==> config.mk <==
export PLATFORM = asap7
export DESIGN_NAME = uart_tx_ctrl
export DESIGN_NICKNAME = d
export VERILOG_FILES = /design/src/rtl/uart_tx_ctrl.sv
export SDC_FILE = /design/constraint.sdc
export NUM_CORES = 1
export LEC_CHECK = 0
export ABC_AREA = 1
export BUFFER_PORTS_ARGS = -buffer_cell BUFx2_ASAP7_75t_R
export CAP_MARGIN = 40
export CORE_ASPECT_RATIO = 1.5
export CORE_MARGIN = 1
export CORE_UTILIZATION = 63
export CORNER = BC
export DETAILED_ROUTE_END_ITERATION = 10
export GPL_TIMING_DRIVEN = 0
export HOLD_SLACK_MARGIN = 6.0
export PLACE_DENSITY = 0.86
export SYNTH_ARGS = -nofsm -noshare
export SYNTH_HDL_FRONTEND = slang
export SYNTH_SLANG_ARGS = --single-unit
export TNS_END_PERCENT = 1
==> constraint.sdc <==
# times in ps, capacitances in fF
create_clock -name clk -period 310 [get_ports clk]
set_input_delay 62 -clock clk [delete_from_list [all_inputs] [get_ports clk]]
set_output_delay 62 -clock clk [all_outputs]
set_load 0.5 [all_outputs]
==> src/rtl/uart_tx_ctrl.sv <==
`default_nettype none
// ============================================================================
// Module   : uart_tx_ctrl
// Brief    : UART transmit sequencer. Counts 16x-oversampling baud ticks and
//            shifts one start/data/stop frame out on tx with a
//            start/busy/done handshake toward the user logic.
// Revision : 1.0 - initial release
// ============================================================================
module uart_tx_ctrl #(
  parameter int DATA_BITS  = 8,
  parameter int SAMPLES    = 16,
  parameter int STOP_TICKS = 16
) (
  input  logic                 clk,
  input  logic                 reset,
  input  logic                 tick,
  input  logic                 tx_start,
  input  logic [DATA_BITS-1:0] tx_data,
  output logic                 tx,
  output logic                 tx_busy,
  output logic                 tx_done
);

  localparam int TICK_MAX = (SAMPLES > STOP_TICKS) ? SAMPLES : STOP_TICKS;
  localparam int TICK_W   = (TICK_MAX > 1) ? $clog2(TICK_MAX) : 1;
  localparam int BIT_W    = (DATA_BITS > 1) ? $clog2(DATA_BITS) : 1;

  localparam logic [TICK_W-1:0] SAMPLE_LAST = TICK_W'(SAMPLES - 1);
  localparam logic [TICK_W-1:0] STOP_LAST   = TICK_W'(STOP_TICKS - 1);
  localparam logic [BIT_W-1:0]  BIT_LAST    = BIT_W'(DATA_BITS - 1);

  typedef enum logic [1:0] {
    IDLE  = 2'd0,
    START = 2'd1,
    DATA  = 2'd2,
    STOP  = 2'd3
  } state_t;

  state_t               state, state_nxt;
  logic [TICK_W-1:0]    tick_cnt, tick_cnt_nxt;
  logic [BIT_W-1:0]     bit_cnt, bit_cnt_nxt;
  logic [DATA_BITS-1:0] shift, shift_nxt;
  logic                 tx_nxt, busy_nxt, done_nxt;

  // State, counters, shift register and all outputs are registered here.
  always_ff @(posedge clk) begin
    if (!reset) begin
      state    <= IDLE;
      tick_cnt <= '0;
      bit_cnt  <= '0;
      shift    <= '0;
      tx       <= 1'b1;
      tx_busy  <= 1'b0;
      tx_done  <= 1'b0;
    end else begin
      state    <= state_nxt;
      tick_cnt <= tick_cnt_nxt;
      bit_cnt  <= bit_cnt_nxt;
      shift    <= shift_nxt;
      tx       <= tx_nxt;
      tx_busy  <= busy_nxt;
      tx_done  <= done_nxt;
    end
  end

  // Next-state and next-output decode; counters only move on baud ticks.
  always_comb begin
    state_nxt    = state;
    tick_cnt_nxt = tick_cnt;
    bit_cnt_nxt  = bit_cnt;
    shift_nxt    = shift;
    tx_nxt       = tx;
    busy_nxt     = tx_busy;
    done_nxt     = 1'b0;

    unique case (state)
      IDLE: begin
        tx_nxt   = 1'b1;
        busy_nxt = 1'b0;
        // A tick coinciding with acceptance is deliberately not counted.
        if (tx_start) begin
          shift_nxt    = tx_data;
          tick_cnt_nxt = '0;
          bit_cnt_nxt  = '0;
          state_nxt    = START;
          tx_nxt       = 1'b0;
          busy_nxt     = 1'b1;
        end
      end

      START: begin
        tx_nxt = 1'b0;
        if (tick) begin
          if (tick_cnt == SAMPLE_LAST) begin
            tick_cnt_nxt = '0;
            state_nxt    = DATA;
            tx_nxt       = shift[0];
          end else begin
            tick_cnt_nxt = tick_cnt + TICK_W'(1);
          end
        end
      end

      DATA: begin
        tx_nxt = shift[0];
        if (tick) begin
          if (tick_cnt == SAMPLE_LAST) begin
            tick_cnt_nxt = '0;
            shift_nxt    = shift >> 1;
            if (bit_cnt == BIT_LAST) begin
              state_nxt = STOP;
              tx_nxt    = 1'b1;
            end else begin
              bit_cnt_nxt = bit_cnt + BIT_W'(1);
              tx_nxt      = shift_nxt[0];
            end
          end else begin
            tick_cnt_nxt = tick_cnt + TICK_W'(1);
          end
        end
      end

      STOP: begin
        tx_nxt = 1'b1;
        if (tick) begin
          if (tick_cnt == STOP_LAST) begin
            tick_cnt_nxt = '0;
            state_nxt    = IDLE;
            busy_nxt     = 1'b0;
            done_nxt     = 1'b1;
          end else begin
            tick_cnt_nxt = tick_cnt + TICK_W'(1);
          end
        end
      end

      default: begin
        state_nxt = IDLE;
        tx_nxt    = 1'b1;
        busy_nxt  = 1'b0;
      end
    endcase
  end

endmodule
`default_nettype wire
# Word-level counts from Yosys, hierarchy flattened
# Index checks and enable logic that the tools add are counted.
totals:
  regBits: 20
  inputBits: 12
  output_inout_bits: 3
  word_cells: 68
op_classes:
  add_sub_neg: 2
  n_eq_ne: 15
  n_mux: 34
  reduce_logical: 10
ops:
  columns: ["op", "count"]
  rows:
  - ["$mux 8", 3]
  - ["$ne 2x2->1 const B", 9]
  - ["$mux 2", 8]
  - ["$pmux 8 s2", 1]
  - ["$mux 3", 4]
  - ["$mux 4", 3]
  - ["$mux 1", 10]
  - ["$pmux 2 s4", 1]
  - ["$pmux 4 s2", 1]
  - ["$reduce_and 8->1", 1]
  - ["$pmux 3 s2", 1]
  - ["$reduce_and 3->1", 2]
  - ["$reduce_and 5->1", 1]
  - ["$add 4x1->4 const B", 1]
  - ["$eq 2x2->1 const B", 2]
  - ["$eq 4x4->1 const B", 1]
  - ["$pmux 1 s4", 1]
  - ["$reduce_and 4->1", 1]
  - ["$reduce_bool 2->1", 2]
  - ["$add 3x1->3 const B", 1]
  - ["$eq 3x3->1 const B", 1]
  - ["$reduce_or 3->1", 1]
  - ["$eq 2x1->1 const B", 1]
  - ["$logic_not 2->1", 1]
  - ["other kinds (3)", 3]

# Logic depth before layout (Yosys ltp)
# Gate-level depths: netlist (run 1).
depth:
  word_depth: 5
  depth_mapped: 9
  mapped_depth_nobuf: 7

# Worst setup path before layout (run 1)
# Ideal clock, no wire load.
synth_path:
  path_kind: "in2reg"
  startpoint: "input tick"
  endpoint: "register shift[1]"
  setup_time_ps: 15.2
  arrival_time_ps: 166.6
  t_required_ps: 294.8
  setup_slack_ps: 128.2
  cell_stages: 7
  path_buffers: 0
  path_cell_list: "INVx1 > AOI21x1 > OAI21x1 > INVx1 > NAND2x2 > NAND2x1 > AND3x2"
synth_between:
  elab_chain_cells: 2
synth_lines:
  columns: ["item", "line", "text"]
  rows:
  - ["start: declaration", "16", "input logic tick,"]
  - ["$ne 2x2->1 (no source line)", null, null]
  - ["$reduce_and 4->1 (no source line)", null, null]
  - ["end signal: assignment", "59", "shift <= shift_nxt;"]
  - ["end: declaration", "42", "logic [DATA_BITS-1:0] shift, shift_nxt;"]
# No other way between the ends.
# A chain may end at the register's enable or synchronous reset.

# Worst setup path in the final report (run 1)
layout_path:
  startpoint: "register state[0]"
  endpoint: "register shift[4]"
layout_between:
  elab_chain_cells: 3
  word_cells_on_any_way: 8
  classes_between: "eq/ne: 4; mux: 1; reduce/logical: 3"
layout_lines:
  columns: ["item", "line", "text"]
  rows:
  - ["start: declaration", "39", "state_t state, state_nxt;"]
  - ["start signal: assignment", "56", "state <= state_nxt;"]
  - ["$eq 2x2->1 or $logic_not 2->1 (tied branches)", "76", "unique case (state)"]
  - ["$ne 2x2->1 (no source line) or $reduce_bool 2->1 (tied branches)", null, null]
  - ["$reduce_and 4->1 (no source line)", null, null]
# Parallel ways exist; a longest one is shown, timed or not.

==> metrics.md, run 1 <==
| Metric | Value |
|---|---|
| Reported max-cap violation count | 0 |
| Depth of the worst register-to-register path | 9 |
| Number of hold-repair buffers added at the cts stage | 0 |
| Vias after detailed routing | 1240 |
| DRT Pass-1 Iters | 2 |
| Overflow left after global routing | 0 |
| Remaining antenna violation count after routing | 0 |
| Yosys warnings | 1 |
| CP Capture Type | register |
| P_leak | 12.3 nW |
| Area growth, synth to finish | 14.2% |
| Worst slew slack as a fraction of its limit | 0.868 |
| Routability congestion estimate from global placement | 0.510 |
| Crit-path max cell delay | 42 ps |
| Sequential cell area fraction in the yosys report | 0.314 |
| Required @ worst endpoint | 337 ps |
| Cell taking the most area after synthesis | DFFHQNx1 |
| Post-synthesis instance area | 18.5 um^2 |
| Initial core utilization | 0.654 |
| Cell with the biggest individual delay on the critical path | DFFHQNx1 |
| Power per unit of standard cell area | 22700 mW/mm^2 |
| CTS H-Tree Depth | 1 |
| Slew at the pin closest to its max-slew limit | 42.3 ps |
| Count of endpoints failing hold in the final timing report | 0 |
| Number of sinks handled by clock tree synthesis | 20 |
| Count of inserted antenna diode cells | 0 |
| Top cells by area in the synthesized netlist | DFFHQNx1 31%, NAND2x1 16%, AOI21x1 8.8% |
| Die extent in x | 6.43 um |
| Hold Slack | 38.2 ps |
| Clk Latency, worst-skew pair | 34 ps |
| Filler cells | 173 |
| Via density per instance | 5.71 |
| Hold Crit Class | register to register |
| Routed len/inst | 1.37 um |
| Total Die Area | 55.6 um^2 |
| Longest Clk Path Bufs | 2 |
| Number of violations reported at the end of detailed-routing iteration 0 | 1 |
| Number of nets in the final layout | 183 |
| Post-Syn Instances | 152 |
| Master cell of the clock root buffer | BUFx2 |
| DRC violation count after routing | 0 |
| Power after layout | 0.481 mW |
| Area share of the leading cell type in the synthesized netlist | 0.314 |
| Final-report setup violation count | 0 |
| I/O pins | 15 |
| Final Critical Period | 183 ps |
| Cell breakdown of the critical path | BUFx6f -> INVx5 -> NOR2x2 -> INVx5 -> AOI21x1 -> NOR2x2 -> BUFx12f -> NAND2x1 -> AND3x2 |
| Worst hold path cell count | 1 |
| DIE HEIGHT | 8.65 um |
| Post-DP Area | 21.0 um^2 |
| Outcome | complete, no violations |
| Flop and latch count out of synthesis | 20 |
| Unique masters post-synth | 25 |
| Final Max Slew Viols | 0 |
| Unrepaired setup endpoints after global routing | no |
| First-pass GRT wire length | 501 um |
| Total Routed Length | 298 um |
| Core region area | 28.3 um^2 |
| Total clock buffers created by CTS | 3 |
| Layout Skew | 2.86 ps |
| Clock tree from TritonCTS | built |
| Worst Path Max Fanout | 10 |
| Via count of the first global-routing pass | 1242 |
| Rows | 24 |
| Path type of the worst setup path | register to register |
| Final standard cell area without fillers | 21.2 um^2 |
| Number of buffers inserted to repair setup after CTS | 0 |
| Number of gates resized after CTS | 0 |
| Number of nets produced by synthesis | 164 |
| Post-Route Utilization | 0.747 |
| Port bufs | 14 |
| Clock transition at the register clock pins on the worst setup and hold paths after CTS | 25 ps |
| Synthesized area per cell | 0.122 um^2 |
| Overall Global Routing Usage | 0.0694 |
| Kind of start point of the critical path | register |
| Sum of net half-perimeters after detailed placement | 247 um |
| Portion of the clock cycle consumed by the worst path in the final layout | 0.591 |
| Maximum vdd ir drop | 5.19 mV |
| Worst Path Arrival | 210 ps |
| Setup_tns | 0 ps |
| Timing-limited maximum frequency | 5460 MHz |
| Layout cell share with drive strength beyond 1 | 0.266 |
| Largest net degree at the start of global routing | 11 |
## worst paths after layout
kind | from | to | slack [ps]
max reg2reg | state[0] | shift[4] | 127
min reg2reg | bit_cnt[2] | bit_cnt[2] | 38
min | bit_cnt[2] | bit_cnt[2] | 38
max | state[0] | shift[4] | 127
## cells by family after synthesis
logic type,after synthesis,synth area share
AO/OA/AOI/OAI,38,0.241
buffers and inverters,27,0.0951
flip-flops,20,0.314
AND/OR/NAND/NOR,67,0.349
## per-layer routing
layer / wire (um) / part of all wire / vias up / track usage
M1: - / - / 521 / -
M4: 16 / 0.054 / 10 / 0.0242
M7: 0 / 0 / - / 0
M3: 170 / 0.57 / 39 / 0.166
M5: 8 / 0.027 / 0 / 0.0237
M2: 103 / 0.35 / 670 / 0.116
M6: 0 / 0 / 0 / 0
## layout by cell type, fill, tap and decap left out, types with 3 or more instances in the layout
cell type and count:
OAI21x1 9, AOI21x1 14, NAND3x1 3, BUFx2 18, NAND2x1 33, DFFHQNx1 20, INVx1 20, AND3x2 6
OA21x2 9, NOR2x1 15, AND3x1 3
## stage by stage
step	setup WS [ps]	instances
2_1_floorplan	128	152
3_3_place_gp	101	214
3_5_place_dp	99.0	214
4_1_cts	129	217
5_1_grt	123	217
6_report	127	217
## synth_stat cells, drive strengths merged
cell	instances
AOI221	2
OA21	9
NOR2	17
OA211	1
AOI21	14
BUF	5
NAND2	35
NAND3	3
OR3	1
INV	22
OAI21	9
DFFHQN	20
AND2	1
NOR3	1
AOI211	1
AND3	9
AO21	2
## worst max-delay path, delay by kind of cell (launching register included)
family | cells | cell delay (ps)
simple gates | 4 | 60
flops | 1 | 42
buf+inv | 4 | 54
compound gates | 1 | 15
## state kept, by name, summed over array words and instances (netlist names)
register,count
shift,8
bit_cnt,3
state,2
tx_done,1
tick_cnt,4
tx,1
tx_busy,1
## report_power, final
| group | internal, mW | switching (mW) |
|---|---|---|
| Combinational | 0.109 | 0.159 |
| Clock | 0.0133 | 0.0295 |
| Sequential | 0.149 | 0.0208 |
## area by class of cell
type,instances,area (um^2),share of cell area
multi-input cells,105,10.9,0.517
well taps,48,1.40,0.0661
repair buffers,14,1.02,0.0482
clock buffers,3,0.219,0.0103
inverters,22,1.08,0.0509
flip-flops and latches,20,5.83,0.275
plain buffers,5,0.685,0.0323
(Power assumes the default switching activity.)
==> run 2: changes to the inputs <==
CORE_UTILIZATION = 52   (was 63)
PLACE_DENSITY = 0.76   (was 0.86)
clock period = 160 ps   (was 310 ps; I/O delays follow)
==> run 2 against run 1 <==
Net effect: the run now ends with setup timing unresolved; via count up 6.0%; combinational power increased to 2.5 times the previous value; sequential power up 94%; sequential share of layout area shrank 2.9 points; global-route usage fell by 0.36 points; clock power increased by 140%; non-clock buffer count is 15 higher; clock skew rose by 0.16 ps; wire length is 8.4% higher; clock-buffer cell count rose by 1; hold slack worse by 17 ps; critical path type unchanged; largest power group unchanged.
==> metrics.md, run 2 (same netlist as run 1, synthesis figures left out) <==
| Metric | Value |
|---|---|
| Outcome | finished with violations |
| Violated checks | setup timing |
| Final-report setup violation count | 13 |
| Commonest cells after routing, fill and taps aside | 26 x NAND2x1, 20 x DFFHQNx1, 19 x INVx1 |
| Number of nets in the final layout | 199 |
| Power after layout | 1.11 mW |
| Total Die Area | 64.0 um^2 |
| Worst Path Arrival | 196 ps |
| Sum of net half-perimeters after detailed placement | 243 um |
| Non-Filler Instances | 238 |
| Crit path setup slack, layout | -8.88 ps |
| Clock transition at the register clock pins on the worst setup and hold paths after CTS | 27 ps |
| Power per unit of standard cell area | 46800 mW/mm^2 |
| Final Critical Period | 169 ps |
| Port bufs | 14 |
| Path type of the worst setup path | register to register |
| Required @ worst endpoint | 188 ps |
| Final Max Slew Viols | 0 |
| Number of sinks handled by clock tree synthesis | 20 |
| CTS H-Tree Depth | 1 |
| Worst slew slack as a fraction of its limit | 0.862 |
| Part of the total power dissipated in combinational logic | 0.610 |
| Final standard cell area without fillers | 23.6 um^2 |
| Master cell of the clock root buffer | BUFx2 |
| Count of endpoints failing hold in the final timing report | 0 |
| Hold Slack | 21.4 ps |
| Kind of start point of the critical path | register |
| Initial core utilization | 0.550 |
| Post-Route Utilization | 0.701 |
| Switch Pwr | 0.470 mW |
| Number of violations reported at the end of detailed-routing iteration 0 | 7 |
| P_leak | 14.9 nW |
| Hold Crit Class | input pin to register |
| Placed instance count | 218 |
| Filler cells | 178 |
| Via density per instance | 5.52 |
| Portion of the clock cycle consumed by the worst path in the final layout | 1.06 |
| Via count of the first global-routing pass | 1362 |
| Layout Skew | 3.03 ps |
| Largest net degree at the start of global routing | 12 |
| DIE HEIGHT | 9.31 um |
| I/O pins | 15 |
| Remaining antenna violation count after routing | 0 |
| Leading registers by flop count | shift: 8 flops, tick_cnt: 4 flops, bit_cnt: 3 flops |
| Worst Path Max Fanout | 5 |
| Setup_tns | -80.5 ps |
| Most common cell after layout, fill and taps aside | NAND2x1 |
| CP Capture Type | register |
| Clock network power share | 0.091 |
| Timing-limited maximum frequency | 5920 MHz |
| Unrepaired setup endpoints after global routing | yes |
| Routability congestion estimate from global placement | 0.515 |
| Overall Global Routing Usage | 0.0658 |
| Post-DP Area | 21.4 um^2 |
| Count of inserted antenna diode cells | 0 |
| Total Routed Length | 323 um |
| Routed len/inst | 1.36 um |
| Clock tree from TritonCTS | built |
| Max reg flops | 8 |
| Die extent in x | 6.88 um |
| Switching part of the total | 0.425 |
| Core region area | 33.7 um^2 |
| First-pass GRT wire length | 558 um |
| Reg power frac | 0.298 |
| Slew at the pin closest to its max-slew limit | 44.3 ps |
| Rows | 26 |
| Top register by number of flip-flops | shift |
| Internal Dissipation | 0.635 mW |
| Reported max-cap violation count | 0 |
| Longest Clk Path Bufs | 2 |
| Maximum vdd ir drop | 13.5 mV |
| DRC violation count after routing | 0 |
| DP Worst Slack | -24.6 ps |
| Layout cell share with drive strength beyond 1 | 0.382 |
| Clk Latency, worst-skew pair | 35 ps |
| Total clock buffers created by CTS | 3 |
| Overflow left after global routing | 0 |
| DRT Pass-1 Iters | 2 |
| Area growth, synth to finish | 27.5% |
| Vias after detailed routing | 1314 |
==> run 2: cell types whose count changed in the layout (fill, tap and decap cells not counted) <==
cell,change
NAND2x1,-7
NOR2x2,+1
NAND2x2,+8
INVx4,+1
BUFx3,+11
NOR2x1,-1
INVx1,-1
BUFx6f,+5
==> run 2: repair_timing <==
item,in CTS,in global routing
hold buffers,0,0
pin swaps,9,2
resized for setup,10,1
cloned,2,0
setup buffers,13,1
setup endpoints to repair,18,15
hold endpoints to repair,0,0
==> run 2: path summary, 6_finish.rpt <==
check        startpoint          to  slack [ps]  depth (start not counted)
max            state[0]    shift[6]          -9                          9
min               reset  bit_cnt[2]          21                          3
max reg2reg    state[0]    shift[6]          -9                          9
min reg2reg  bit_cnt[2]  bit_cnt[2]          37                          1
==> run 2: layout make-up <==
type,instances,area (um^2),area share
plain buffers,5,0.714,0.0302
clock buffers,4,0.335,0.0142
inverters,22,1.12,0.0475
multi-input cells,106,11.6,0.489
flip-flops and latches,20,5.83,0.247
well taps,52,1.52,0.0641
repair buffers,29,2.57,0.109
==> run 2: power groups by stage <==
stage               clock (mW)  combinational [mW]  sequential, mW
floorplan                    0               0.497           0.334
global placement             0               0.540           0.338
detailed placement           0               0.548           0.339
CTS                      0.102               0.670           0.330
global route             0.107               0.701           0.334
finish                   0.101               0.675           0.330
==> run 2: critical path, cell delays in order, from the launching register on <==
cell and delay (ps):
DFFHQNx1 42, BUFx6f 17, NAND2x2 9, NOR2x2 10, OAI21x1 12, BUFx3 18, INVx4 7, NAND2x2 11
NAND2x1 11, AND3x2 21
==> run 2: metal layers <==
layer,share of wire,global-route usage,wire length [um],vias up
M1,-,-,-,555
M2,0.36,0.129,116,706
M3,0.56,0.153,182,41
M4,0.040,0.0114,13,12
M5,0.034,0.0213,11,0
M6,0,0,0,0
M7,0,0,0,-
==> run 3: changes to the inputs <==
BUFFER_PORTS_ARGS = unset   (was -buffer_cell BUFx2_ASAP7_75t_R)
CORE_MARGIN = 2   (was 1)
CORE_UTILIZATION = 56   (was 52)
DONT_BUFFER_PORTS = 1   (was unset)
PLACE_DENSITY = 0.77   (was 0.76)
TNS_END_PERCENT = 50   (was 1)
==> run 3 against run 2 <==
Net effect: the run still ends with setup timing unresolved; critical path type unchanged; die area increased by 50%; clock-buffer cell count did not move; hold slack got worse by 15 ps; combinational power up 2%.
==> metrics.md, run 3 (same netlist as run 1, synthesis figures left out) <==
| Metric | Value |
|---|---|
| Outcome | finished with violations |
| Violated checks | setup timing |
| Final standard cell area without fillers | 23.3 um^2 |
| CP top delay family | simple AND/OR/NAND/NOR gates |
| Wire length on M3 | 202 um |
| Worst Path Max Fanout | 6 |
| Largest net degree at the start of global routing | 12 |
| Leading registers by flop count | shift: 8 flops, tick_cnt: 4 flops, bit_cnt: 3 flops |
| DRT Pass-1 Iters | 2 |
| Routability congestion estimate from global placement | 0.525 |
| Layout cell share with drive strength beyond 1 | 0.378 |
| Layout Skew | 3.48 ps |
| Total Routed Length | 358 um |
| Worst Path Arrival | 200 ps |
| Filler cells | 156 |
| DIE HEIGHT | 11.0 um |
| Count of endpoints failing hold in the final timing report | 0 |
| Number of sinks handled by clock tree synthesis | 20 |
| Cell breakdown of the critical path | BUFx6f -> NAND2x2 -> NOR2x2 -> OAI21x1 -> BUFx3 -> INVx4 -> NAND2x2 -> NAND2x1 -> AND3x2 |
| Total clock buffers created by CTS | 3 |
| Max reg flops | 8 |
| Required @ worst endpoint | 188 ps |
| Number of violations reported at the end of detailed-routing iteration 0 | 25 |
| Overflow left after global routing | 0 |
| Crit path buf inv count | 3 |
| Path type of the worst setup path | register to register |
| Clock transition at the register clock pins on the worst setup and hold paths after CTS | 26 ps |
| Initial core utilization | 0.592 |
| Clock tree from TritonCTS | built |
| Crit path setup slack, layout | -11.7 ps |
| DP Worst Slack | -23.6 ps |
| Post-Route Utilization | 0.744 |
| Routed len/inst | 1.56 um |
| Top register by number of flip-flops | shift |
| Overall Global Routing Usage | 0.0474 |
| Post-DP Area | 20.4 um^2 |
| Hold Crit Class | input pin to register |
| Final Max Slew Viols | 0 |
| Final-report setup violation count | 15 |
| Rows | 25 |
| Power per unit of standard cell area | 48100 mW/mm^2 |
| Port bufs | 0 |
| Timing-limited maximum frequency | 5830 MHz |
| Most common cell after layout, fill and taps aside | NAND2x1 |
| Total Die Area | 96.1 um^2 |
| Slew at the pin closest to its max-slew limit | 44.1 ps |
| Kind of start point of the critical path | register |
| Setup_tns | -116 ps |
| Number of nets in the final layout | 193 |
| Via density per instance | 5.73 |
| DRC violation count after routing | 0 |
| Unrepaired setup endpoints after global routing | yes |
| Portion of the clock cycle consumed by the worst path in the final layout | 1.07 |
| CTS H-Tree Depth | 1 |
| Vias after detailed routing | 1318 |
| Remaining antenna violation count after routing | 0 |
| Longest Clk Path Bufs | 2 |
| M2 wire length | 115 um |
| Maximum vdd ir drop | 13.5 mV |
| Via count of the first global-routing pass | 1361 |
| Count of inserted antenna diode cells | 0 |
| Hold Slack | 6.83 ps |
| I/O pins | 15 |
| M4 WL | 23 um |
| Area growth, synth to finish | 25.8% |
| Critical path's most frequent cell | NAND2x2 |
| Die extent in x | 8.70 um |
| Commonest cells after routing, fill and taps aside | 25 x NAND2x1, 20 x BUFx3, 19 x INVx1, 19 x DFFHQNx1 |
| First-pass GRT wire length | 604 um |
| Reported max-cap violation count | 0 |
| Cell with the biggest individual delay on the critical path | DFFHQNx1 |
| P_leak | 14.8 nW |
| Sum of net half-perimeters after detailed placement | 249 um |
| Core region area | 31.3 um^2 |
| Worst slew slack as a fraction of its limit | 0.862 |
| Crit-path max cell delay | 42 ps |
| Master cell of the clock root buffer | BUFx2 |
| Final Critical Period | 172 ps |
| Clk Latency, worst-skew pair | 35 ps |
| CP Capture Type | register |
==> run 3: layer usage <==
metal / vias to the layer above / global-route usage / part of all wire
M7: - / 0 / 0
M4: 14 / 0.0146 / 0.064
M3: 50 / 0.108 / 0.56
M1: 542 / - / -
M5: 0 / 0.0181 / 0.045
M2: 712 / 0.0863 / 0.32
M6: 0 / 0 / 0
==> run 3: cell type report <==
class | count | area (um^2) | share of cell area
Timing Repair Buffer | 23 | 2.10 | 0.0900
Buffer | 5 | 0.714 | 0.0306
Sequential cell | 20 | 5.85 | 0.251
Clock buffer | 4 | 0.335 | 0.0144
Inverter | 22 | 1.12 | 0.0481
Multi-Input combinational cell | 106 | 11.8 | 0.504
Tap cell | 50 | 1.46 | 0.0625
==> run 3: stage by stage <==
stage               total power, mW  cells
finish                         1.12    230
global route                   1.16    230
CTS                            1.11    228
detailed placement            0.871    202
global placement              0.865    202
floorplan                     0.831    152
==> run 3: repair_timing <==
item                                    CTS  global route
hold buffers                              1             1
pin swaps                                 9             2
endpoints found under the setup margin   17            15
cloned                                    2             0
resized for setup                        12             1
setup buffers                            19             1
hold endpoints to repair                  1             1
==> run 3: power by group <==
part / internal, mW / switching (mW)
Clock: 0.0406 / 0.0632
Sequential: 0.290 / 0.0413
Combinational: 0.312 / 0.374
==> run 3: worst paths after layout <==
kind	from	to	slack [ps]	cells after the start
worst max-delay path	state[0]	shift[3]	-12	9
worst min-delay path	reset	tx_busy	7	2
worst max register to register	state[0]	shift[3]	-12	9
worst min register to register	bit_cnt[2]	bit_cnt[2]	38	1
